$ cat src/rtl/fetch_stage.sv
// fetch_stage: RV32I instruction-fetch stage.
// Owns the PC, issues word fetches over a valid/ready request channel, pairs
// in-order responses with their PCs in a small circular buffer and presents
// {pc, instr} downstream over valid/ready. Redirects restart fetch and discard
// stale responses through a kill counter.
// Optional feature macro: FETCH_STALL_CNT_EN (adds the stall_cycles counter port).
module fetch_stage #(
   parameter logic [31:0] RESET_PC = 32'h0000_0000,
   parameter int unsigned DEPTH    = 4
) (
   input  logic        clk,
   input  logic        async_rst_n,
   input  logic        redirect,
   input  logic [31:0] redirect_pc,
   output logic        imem_req_valid,
   input  logic        imem_req_ready,
   output logic [31:0] imem_req_addr,
   input  logic        imem_rsp_valid,
   input  logic [31:0] imem_rsp_data,
   output logic        out_valid,
   input  logic        out_ready,
   output logic [31:0] out_pc,
   output logic [31:0] out_instr
`ifdef FETCH_STALL_CNT_EN
   ,
   output logic [31:0] stall_cycles
`endif
);

   localparam int unsigned AW = $clog2(DEPTH);
   localparam int unsigned CW = AW + 1;

   typedef logic [AW-1:0] ptr_t;
   typedef logic [CW-1:0] cnt_t;

   logic [31:0] pc_q;

   // output buffer of {pc, instr}
   logic [31:0] fb_pc    [DEPTH];
   logic [31:0] fb_instr [DEPTH];
   ptr_t        fb_head;
   ptr_t        fb_tail;
   cnt_t        occ;

   // PCs of accepted requests whose responses are still live
   logic [31:0] pend_pc [DEPTH];
   ptr_t        pend_head;
   ptr_t        pend_tail;
   cnt_t        pend_cnt;

   // responses still owed by memory for requests made before a redirect
   cnt_t        kill;

   logic [CW+1:0] credit_used;
   logic          req_fire;
   logic          rsp_live;
   logic          pop;
   logic [1:0]    unused_rpc_lo;

   assign unused_rpc_lo = redirect_pc[1:0];

   // inflight counts both live pending requests and responses still to be killed
   assign credit_used    = (CW+2)'(pend_cnt) + (CW+2)'(kill) + (CW+2)'(occ);
   assign imem_req_valid = async_rst_n && !redirect && (credit_used < (CW+2)'(DEPTH));
   assign imem_req_addr  = pc_q;
   assign req_fire       = imem_req_valid && imem_req_ready;
   assign rsp_live       = imem_rsp_valid && (kill == '0) && !redirect;

   assign out_valid = (occ != '0);
   assign pop       = out_valid && out_ready;
   assign out_pc    = fb_pc[fb_head];
   assign out_instr = fb_instr[fb_head];

   // PC, pending queue, kill counter and output buffer update
   always_ff @(posedge clk or negedge async_rst_n) begin
      if (!async_rst_n) begin
         pc_q      <= RESET_PC;
         fb_head   <= '0;
         fb_tail   <= '0;
         occ       <= '0;
         pend_head <= '0;
         pend_tail <= '0;
         pend_cnt  <= '0;
         kill      <= '0;
         for (int unsigned i = 0; i < DEPTH; i++) begin
            fb_pc[i]    <= '0;
            fb_instr[i] <= '0;
            pend_pc[i]  <= '0;
         end
      end else if (redirect) begin
         pc_q              <= {redirect_pc[31:2], 2'b00};
         occ               <= '0;
         fb_tail           <= fb_head;
         fb_pc[fb_head]    <= '0;
         fb_instr[fb_head] <= '0;
         pend_cnt          <= '0;
         pend_tail         <= pend_head;
         // a response landing this cycle is dropped here, so it leaves the owed count
         kill              <= kill + pend_cnt - cnt_t'(imem_rsp_valid);
      end else begin
         if (req_fire) begin
            pend_pc[pend_tail] <= pc_q;
            pend_tail          <= pend_tail + ptr_t'(1);
            pc_q               <= pc_q + 32'd4;
         end
         if (imem_rsp_valid && (kill != '0)) begin
            kill <= kill - cnt_t'(1);
         end
         if (rsp_live) begin
            fb_pc[fb_tail]    <= pend_pc[pend_head];
            fb_instr[fb_tail] <= imem_rsp_data;
            fb_tail           <= fb_tail + ptr_t'(1);
            pend_head         <= pend_head + ptr_t'(1);
         end
         if (pop) begin
            fb_head <= fb_head + ptr_t'(1);
         end
         pend_cnt <= pend_cnt + cnt_t'(req_fire) - cnt_t'(rsp_live);
         occ      <= occ + cnt_t'(rsp_live) - cnt_t'(pop);
      end
   end

`ifdef FETCH_STALL_CNT_EN
   // saturating count of cycles where downstream holds off a valid instruction
   always_ff @(posedge clk or negedge async_rst_n) begin
      if (!async_rst_n) begin
         stall_cycles <= '0;
      end else if (out_valid && !out_ready && (stall_cycles != '1)) begin
         stall_cycles <= stall_cycles + 32'd1;
      end
   end
`endif

endmodule
$ cat config.mk
export PLATFORM = asap7
export DESIGN_NAME = fetch_stage
export DESIGN_NICKNAME = d
export VERILOG_FILES = /design/src/rtl/fetch_stage.sv
export SDC_FILE = /design/constraint.sdc
export NUM_CORES = 1
export LEC_CHECK = 0
export BUFFER_PORTS_ARGS = -buffer_cell BUFx2_ASAP7_75t_R
export CAP_MARGIN = 20
export CORE_UTILIZATION = 40
export CORNER = TC
export CTS_BUF_LIST = BUFx4_ASAP7_75t_R
export DETAILED_ROUTE_END_ITERATION = 16
export GPL_TIMING_DRIVEN = 0
export SETUP_SLACK_MARGIN = 15.0
export SLEW_MARGIN = 20
export SYNTH_ARGS = -nofsm -noshare
export SYNTH_HDL_FRONTEND = slang
export SYNTH_SLANG_ARGS = --single-unit
$ cat constraint.sdc
# times in ps, capacitances in fF
create_clock -name clk -period 780 [get_ports clk]
set_input_delay 78 -clock clk [delete_from_list [all_inputs] [get_ports clk]]
set_output_delay 78 -clock clk [all_outputs]
set_load 2 [all_outputs]
==> Word level (Yosys, flattened, before mapping) <==
Cells that the tools add are included.
{ "word_totals": {"out_inout_bits": 98, "word_cells": 102, "regBits": 433, "input_bits": 70} }
{ "classes": {"n_reduce_logical": 20, "bitwise_logic": 8, "n_addsub": 14, "mux": 32, "n_lt_le_gt_ge": 8} }
{ "ops": {"columns": ["operator", "count"], "rows": [
  ["128-bit two-way mux", 4],
  ["128-bit bitwise mux", 3],
  ["32-bit two-way mux", 11],
  ["128-bit bitwise AND", 2],
  ["32-bit binary-select mux with 2-bit select", 3],
  ["32-bit demux with 2-bit select", 3],
  ["128-bit inverter", 1],
  ["32-bit by 3-bit adder with 32-bit output (second input constant)", 1],
  ["3-bit >= comparator (second input constant)", 4],
  ["3-bit two-way mux", 4],
  ["2-bit inverter with 3-bit output", 4],
  ["1-bit logical AND", 10],
  ["3-bit by 1-bit < comparator with 1-bit output (second input constant)", 3],
  ["3-bit by 1-bit subtractor with 3-bit output", 3],
  ["2-bit by 1-bit adder with 2-bit output (second input constant)", 4],
  ["2-bit two-way mux", 4],
  ["3-bit by 1-bit adder with 3-bit output", 2],
  ["2-bit AND reduction", 3],
  ["2-bit nonzero test", 3],
  ["3-bit nonzero test", 2],
  ["4-bit by 3-bit adder with 5-bit output", 1],
  ["5-bit by 3-bit < comparator with 1-bit output (second input constant)", 1],
  ["3-bit by 3-bit adder with 4-bit output", 1],
  ["3-bit adder", 1],
  ["4 further kinds", 4]
]} }

==> Longest topological paths before layout <==
Gate-level depths: netlist of the first run.
{ "logic_depth": {"ltp_word": 8, "ltp_mapped": 12, "ltp_nobuf": 9} }

==> Worst setup path after synthesis of the first run <==
No wires, ideal clock.
{ "synth_path": {"path_type": "reg-to-reg", "start": "register kill[0]", "end": "register pend_cnt[2]", "slack_ps": 392.0, "t_arrival_ps": 369.2, "setup_ps": 18.8, "required_ps": 761.2, "synth_period_minus_slack_ps": 388.0, "path_buffers": 3, "stages_incl_launch_ff": 13, "cell_sequence": "DFFASRHQNx1 > BUFx2 > MAJx2 > AO21x1 > AND2x2 > BUFx2 > BUFx2 > NAND2x1 > AOI21x1 > FAx1 > XNOR2x2 > XNOR2x2 > AND2x2"} }
{ "synth_via": {"elab_chain_cells": 8, "elab_cells_between_ends": 11, "cone_classes": "4 x add/sub; 1 x order compare; 1 x mux; 5 x reduce/logical"} }
{ "synth_rtl": {"columns": ["element", "line_no", "rtl"], "rows": [
  ["from (decl)", "52", "cnt_t kill;"],
  ["from (signal assigned)", "99", "kill <= kill + pend_cnt - cnt_t'(imem_rsp_valid);"],
  ["from (signal assigned)", "107", "kill <= kill - cnt_t'(1);"],
  ["3-bit by 3-bit adder with 4-bit output", "63", "assign credit_used = (CW+2)'(pend_cnt) + (CW+2)'(kill) + (CW+2)'(occ);"],
  ["4-bit by 3-bit adder with 5-bit output", "63", null],
  ["5-bit by 3-bit < comparator with 1-bit output", "64", "assign imem_req_valid = async_rst_n && !redirect && (credit_used < (CW+2)'(DEPTH));"],
  ["1-bit logical AND", "64", null],
  ["1-bit logical AND", "66", "assign req_fire = imem_req_valid && imem_req_ready;"],
  ["3-bit by 1-bit adder with 3-bit output", "118", "pend_cnt <= pend_cnt + cnt_t'(req_fire) - cnt_t'(rsp_live);"],
  ["3-bit by 1-bit subtractor with 3-bit output (*)", "118", null],
  ["3-bit two-way mux (*)", "90", "end else if (redirect) begin"],
  ["to (signal assigned)", "118", null],
  ["to (decl)", "49", "cnt_t pend_cnt;"]
]} }
Every way passes the cells marked *; elsewhere a longest branch is shown, timed or not.
A chain may end at the register's enable or synchronous reset.

==> Final worst setup path of the first run <==
{ "layout_path": {"start": "input port async_rst_n", "end": "register pend_cnt[2]"} }
{ "layout_via": {"elab_chain_cells": 6} }
{ "layout_rtl": {"columns": ["element", "line_no", "rtl"], "rows": [
  ["from (decl)", "12", "input logic async_rst_n,"],
  ["1-bit logical AND (2 in series)", "64", null],
  ["1-bit logical AND", "66", null],
  ["3-bit by 1-bit adder with 3-bit output", "118", null],
  ["3-bit by 1-bit subtractor with 3-bit output", "118", null],
  ["3-bit two-way mux", "90", null]
]} }
Every way passes these cells.

==> impl_results.md, run 1 <==
* Outcome: complete, no violations
* Critical-path maximum fanout at 73
* GP Congestion at 0.5549
* H-tree depth at 3
* Final setup viols at 0
* Nets@finish at 2885
* Worst VDD drop at 1890 uV
* Final period utilization at 73.69%
* Worst Setup End Kind: flip-flop
* Ys flop type: DFFASRHQNx1
* FF-to-FF path depth at 12
* Die H at 30.09 um
* Final hold viol count at 0
* Final std cells w/o fill at 3112
* Xor-xnor portion of the synthesized cell area at 1.016%
* CP max-delay cell: BUFx24
* CTS Buffer Depth at 3
* Area contributors post-synth: DFFASRHQNx1 (51%), OAI22x1 (5.5%), AO22x1 (5.4%)
* Die ar. at 905.2 um2
* Drt drc at 0
* CP peak stage delay at 57 ps
* Pwr/cell area at 7372 nW/um2
* Via-per-instance ratio at 7.238
* Yosys top cell by area: DFFASRHQNx1
* Crit path kind: in -> reg
* # port buffers at 163
* Share of cells above drive strength 1 at 31.46%
* Leak Pwr at 260.3 nW
* Cells after synthesis at 2081
* GRT Resource Usage Total at 10.14%
* Dpl cells at 2931
* Simple-Gate Fraction of Synth Area at 12.33%
* Core Box Area at 779.4 um2
* Final HPWL DP at 5.537 mm
* Hold Crit Class: in -> async
* Area grow syn2layout at 18.01%
* Top cell type's share of synthesized area at 50.81%
* Sequential cell area fraction in the yosys report at 50.81%
* TritonCTS Buffers at 77
* Compound-gate portion of the synthesized area at 27.51%
* Worst-Skew Late Latency at 104 ps
* Largest family of logic cells by synthesized area: compound AO/OA/AOI/OAI gates
* Antenna Cells at 0
* Largest net degree at the start of global routing at 87
* Critical Path RT at 863 ps
* Slew @ Worst Pin at 178.0 ps
* Initial Utilization at 40.49%
* Initial DRC Count at 456
* FILL cells at 4016
* Grt total ovfl at 0
* Avg Cell Area, Syn at 0.1516 um2
* Synthesized area at 315.6 um2
* Adder-Cell Fraction of Synth Area at 0.2772%
* Clock Skew at 8.348 ps
* Async S/R FF share, synth at 100.0%
* Ys Warns at 1
* Startpoint Class: input port
* Max-cap violation count at 0
* Root Buffer Master: BUFx4
* First-pass iteration count of the detailed router at 4
* Clk sinks at 423
* TNS Setup at 0 ps
* CTS tree: built
* Wire length per cell at 2.459 um
* RSZ-0062 raised after global routing: false
* Reg clk slew, reported paths at 18 ps
* Postcts setup bufs at 0
* Final Total Pwr at 2.746 mW
* Detailed-route via count at 22524
* Final WL at 7.653 mm
* Post-synthesis cell type count at 38
* Row count at 103
* CP arrival at 658 ps
* I/O pins at 168
* CP Cell Sequence: BUFx2, BUFx8, BUFx24, BUFx24, BUFx24, AND3x1, AND5x1, AND2x2, BUFx2, BUFx2, NAND2x1, AOI21x1, FAx1, XNOR2x2, XNOR2x2, AND2x2
* Die width at 30.09 um
* Antenna-violating nets left at 0
* Max-slew headroom at 44.38%
* Fmax achieved at 1740 MHz
* Min Tclk post-route at 574.8 ps
* Vias in the first global route at 20888
* Post-synthesis register bit count at 423
* First-pass GRT wire length at 11.69 mm
* Slew Viols, Final at 0
==> metal layers <==
metal,vias to the layer above,global-route usage [%],routed length [um]
M1,8110,-,-
M3,1258,20.94,3786
M4,178,2.306,699
M7,-,0,0
M6,0,0,0
M5,2,2.149,205
M2,12976,24.21,2961
==> synthesized netlist by cell type, drive strengths merged, types with 3 or more instances <==
master       n
AND2       142
OA21        67
OAI22      120
AO22       131
OR4         15
AOI21       95
AND5         3
AO221        7
AO21       167
INV        275
FA           3
NAND2      139
AND3        11
OR5          3
DFFASRHQN  423
OR3         17
XNOR2       19
OR2         37
AND4        13
AO32        14
OAI21       38
NOR2        52
OA211       99
BUF        178
==> cells in the final DEF (no fill, tap or decap), types with 17 or more instances in the layout <==
master,netlist,final
DFFASRHQNx1,423,423
TIEHIx1,1,423
BUFx2,167,389
INVx1,275,275
AO21x1,167,167
AND2x2,142,142
NAND2x1,139,139
AO22x1,131,131
OAI22x1,120,120
BUFx4,0,109
OA211x2,99,99
AOI21x1,95,95
OA21x2,67,67
NOR2x1,52,52
OAI21x1,38,38
OR2x2,36,36
XNOR2x2,19,19
OR3x1,17,17
==> final cells by class <==
| type | instances | area (um2) | area share (%) |
|---|---|---|---|
| Sequential cell | 423 | 160.4 | 43.06 |
| Multi-Input combinational cell | 1203 | 129.8 | 34.85 |
| Timing Repair Buffer | 229 | 18.98 | 5.098 |
| Tie cell | 425 | 18.59 | 4.992 |
| Buffer | 178 | 13.31 | 3.574 |
| Inverter | 275 | 12.03 | 3.230 |
| Clock buffer | 109 | 11.12 | 2.987 |
| Tap cell | 258 | 7.523 | 2.020 |
| Clock inverter | 12 | 0.6998 | 0.1879 |
==> report_power, final <==
part / internal (mW) / switching (mW) / leakage [nW]
Clock: 0.250 / 0.232 / 13.6
Combinational: 0.557 / 0.694 / 179
Sequential: 0.847 / 0.165 / 67.8
==> worst max-delay path, delay by kind of cell <==
family | cells | cell delay (ps)
adder cells (fa/ha/maj) | 1 | 27
XOR/XNOR | 2 | 70
AO/OA/AOI/OAI | 1 | 16
AND/OR/NAND/NOR | 5 | 128
buffers and inverters | 7 | 253
==> sequential cells by signal, indices dropped and copies added (netlist names) <==
register	count
fb_pc	128
fb_head	2
pend_tail	2
fb_tail	2
pend_head	2
kill	3
imem_req_addr	30
pend_cnt	3
occ	3
pend_pc	120
fb_instr	128
==> stage by stage <==
stage / instance area [um2] / utilization (%) / hold slack [ps] / worst slack [ps]
final: 372.4 / 47.78 / 11.10 / 205.2
after global routing: 372.4 / 47.78 / 0.09144 / 226.1
after CTS: 371.5 / 47.67 / 0.09608 / 279.8
after detailed placement: 356.2 / 45.70 / 56.10 / 167.1
after global placement: 353.5 / 45.35 / 56.05 / -598.9
after floorplan: 334.1 / - / 54.40 / 392.0
==> path summary, 6_finish.rpt <==
path                                 from               end  slack [ps]
min                           async_rst_n     fb_instr[122]          11
min in group clk           redirect_pc[2]  imem_req_addr[2]          11
max in group asynchronous     async_rst_n       pend_cnt[0]         578
max reg2reg                       kill[0]       pend_cnt[2]         351
min reg2reg                     fb_pc[69]         fb_pc[69]          56
max                           async_rst_n       pend_cnt[2]         205
==> logic make-up after synthesis <==
| group | after synthesis |
|---|---|
| AO/OA/AOI/OAI | 743 |
| buffers and inverters | 453 |
| AND/OR/NAND/NOR | 435 |
| flip-flops | 423 |
| XOR/XNOR | 20 |
| adder cells (fa/ha/maj) | 5 |
| other | 2 |
==> timing repair <==
item / CTS / global route
endpoints found under the setup margin: 0 / 0
hold buffers: 48 / 12
gates resized for setup: 0 / 0
hold endpoints to repair: 169 / 12
No activity file was read; power rests on OpenSTA's default activity.
==> run 2: changes to the inputs <==
Clock period 780 ps to 480 ps, I/O delays scaled along.
==> run 2 against run 1 <==
Effect of this change:
- routed wire length is 2.2% higher
- core utilization rose by 1.6 points
- sequential power grew 63%
- hold slack gained 2.3 ps
- non-clock buffer count rose by 156
- first-iteration DRC count down 3.1%
- clock-buffer cell count unchanged
==> impl_results.md, run 2 (synthesis gave the netlist of run 1 again) <==
* Final HPWL DP at 5.537 mm (unchanged)
* Combinational group share of total power at 46.1% (+0.5 points)
* Final hold slack at 13.37 ps (+2.278 ps)
* Internal power at 2.721 mW (+65%)
* Crit path kind: in -> reg
* Most frequent cells in the layout: BUFx2 (537), DFFASRHQNx1 (423), TIEHIx1 (423)
* Die ar. at 905.2 um2 (unchanged)
* Max-slew headroom at 36.77% (-7.6 points)
* Regs by FF count: fb_instr (128), fb_pc (128), pend_pc (120)
* Nets@finish at 3041 (+5.4%)
* WL M2 at 2.978 mm (+0.57%)
* Die H at 30.09 um (unchanged)
* Clk sinks at 423 (unchanged)
* Max-cap violation count at 0 (unchanged)
* Final hold viol count at 0 (unchanged)
* CTS tree: built
* Initial Utilization at 40.49% (unchanged)
* Worst Setup End Kind: flip-flop
* Fmax achieved at 2139 MHz
* Final setup viols at 0 (unchanged)
* Startpoint Class: input port
* RSZ-0062 raised after global routing: false
* Leak Pwr at 274.7 nW (+5.5%)
* Slew @ Worst Pin at 202.3 ps (+24.34 ps)
* Largest net degree at the start of global routing at 87 (unchanged)
* Slew Viols, Final at 0 (unchanged)
* Share of cells above drive strength 1 at 35.02% (+3.6 points)
* Reg clk slew, reported paths at 18 ps (about the same)
* H-tree depth at 3 (unchanged)
* M3 WL at 3.897 mm (+2.9%)
* GRT Resource Usage Total at 10.32% (+0.19 points)
* Worst-Skew Late Latency at 105 ps (about the same)
* Critical-path maximum fanout at 76 (+4.1%)
* Final Total Pwr at 4.506 mW (+64%)
* Antenna-violating nets left at 0 (unchanged)
* CP arrival at 551 ps (-107 ps)
* Final WL at 7.823 mm (+2.2%)
* Pwr/cell area at 11710 nW/um2 (+59%)
* I/O pins at 168 (unchanged)
* Detailed-route via count at 23219 (+3.1%)
* Worst VDD drop at 3078 uV (+63%)
* Die width at 30.09 um (unchanged)
* Clock Skew at 8.280 ps (-0.06728 ps)
* First-pass iteration count of the detailed router at 4 (unchanged)
* Clk network pwr share at 17.4% (-0.2 points)
* Flop pwr share at 36.5% (-0.4 points)
* Row count at 103 (unchanged)
* Final period utilization at 97.42%
* Initial DRC Count at 442 (-3.1%)
* Drt drc at 0 (unchanged)
* M4 Wirelength at 733 um (+4.9%)
* Root Buffer Master: BUFx4
* Via-per-instance ratio at 7.105 (-1.8%)
* Commonest non-fill, non-tap cell in the layout: BUFx2
* Hold Crit Class: in -> reg
* CTS Buffer Depth at 3 (unchanged)
* First-pass GRT wire length at 11.94 mm (+2.2%)
* Antenna Cells at 0 (unchanged)
* GP Congestion at 0.5549 (unchanged)
* Area grow syn2layout at 21.92%
* Switch share at 39.62% (-0.14 points)
* Vias in the first global route at 21685 (+3.8%)
* Core Box Area at 779.4 um2 (unchanged)
* Critical Path RT at 563 ps (-300 ps)
* Final Util at 49.36% (+1.6 points)
* Outcome: complete, no violations
* Sw Pwr at 1.785 mW (+64%)
* Min Tclk post-route at 467.6 ps
* # port buffers at 163 (unchanged)
* Wire length per cell at 2.394 um (-2.7%)
* TritonCTS Buffers at 77 (unchanged)
* Grt total ovfl at 0 (unchanged)
==> run 2: through the flow <==
step	setup TNS [ps]	cell area [um2]	setup WS (ps)	cells
after floorplan	0	334.1	92.02	2504
after global placement	-270760	353.5	-868.9	2925
after detailed placement	-3841	356.2	-102.9	2931
after CTS	0	383.0	22.14	3256
after global routing	0	384.7	19.60	3268
final	0	384.7	12.40	3268
==> run 2: repair_timing <==
action | CTS | global route
endpoints found under the setup margin | 1 | 1
cloned | 0 | 3
hold endpoints to repair | 283 | 9
setup buffers | 0 | 3
hold buffers | 204 | 6
==> run 2: final timing paths <==
kind                       slack (ps)       startpoint           endpoint  cells past startpoint
max in group asynchronous         277      async_rst_n          fb_pc[90]                      6
max reg2reg                        72          kill[0]             occ[2]                      9
max                                12      async_rst_n        pend_cnt[2]                     17
min in group asynchronous          13      async_rst_n      fb_instr[123]                      4
min                                13  redirect_pc[17]  imem_req_addr[17]                      5
min reg2reg                        56        fb_pc[69]          fb_pc[69]                      1
==> run 2: layout make-up <==
cell class / count / area, um2
Timing Repair Buffer: 385 / 31.24
Clock inverter: 12 / 0.6998
Sequential cell: 423 / 160.4
Tie cell: 425 / 18.59
Clock buffer: 109 / 11.12
Multi-Input combinational cell: 1203 / 129.8
Inverter: 275 / 12.03
Fill cell: 4017 / 394.7
Buffer: 178 / 13.38
Tap cell: 258 / 7.523
==> run 2: critical path, cell delays in order <==
cell	delay, ps
BUFx2	16
BUFx8	24
BUFx24	25
BUFx2	25
BUFx24	34
BUFx24	56
AND3x1	20
AND5x1	26
AND2x2	22
BUFx2	33
BUFx6f	29
NAND2x1	15
AOI21x1	16
FAx1	27
XNOR2x2	42
XNOR2x2	28
AND2x2	19
==> run 2: power by group through the flow <==
stage	sequential (mW)	clock (mW)	combinational, mW
global route	1.67	0.837	2.18
floorplan	1.63	0	1.59
finish	1.65	0.784	2.08
global placement	1.67	0	2.00
detailed placement	1.67	0	2.03
CTS	1.65	0.794	2.08
==> run 2: metal layers <==
layer,global-route usage [%],vias up,share of wire [%]
M1,-,8422,-
M2,24.41,13292,38
M3,21.47,1317,50
M4,2.323,186,9.4
M5,2.274,2,2.7
M6,0,0,0
M7,0,-,0
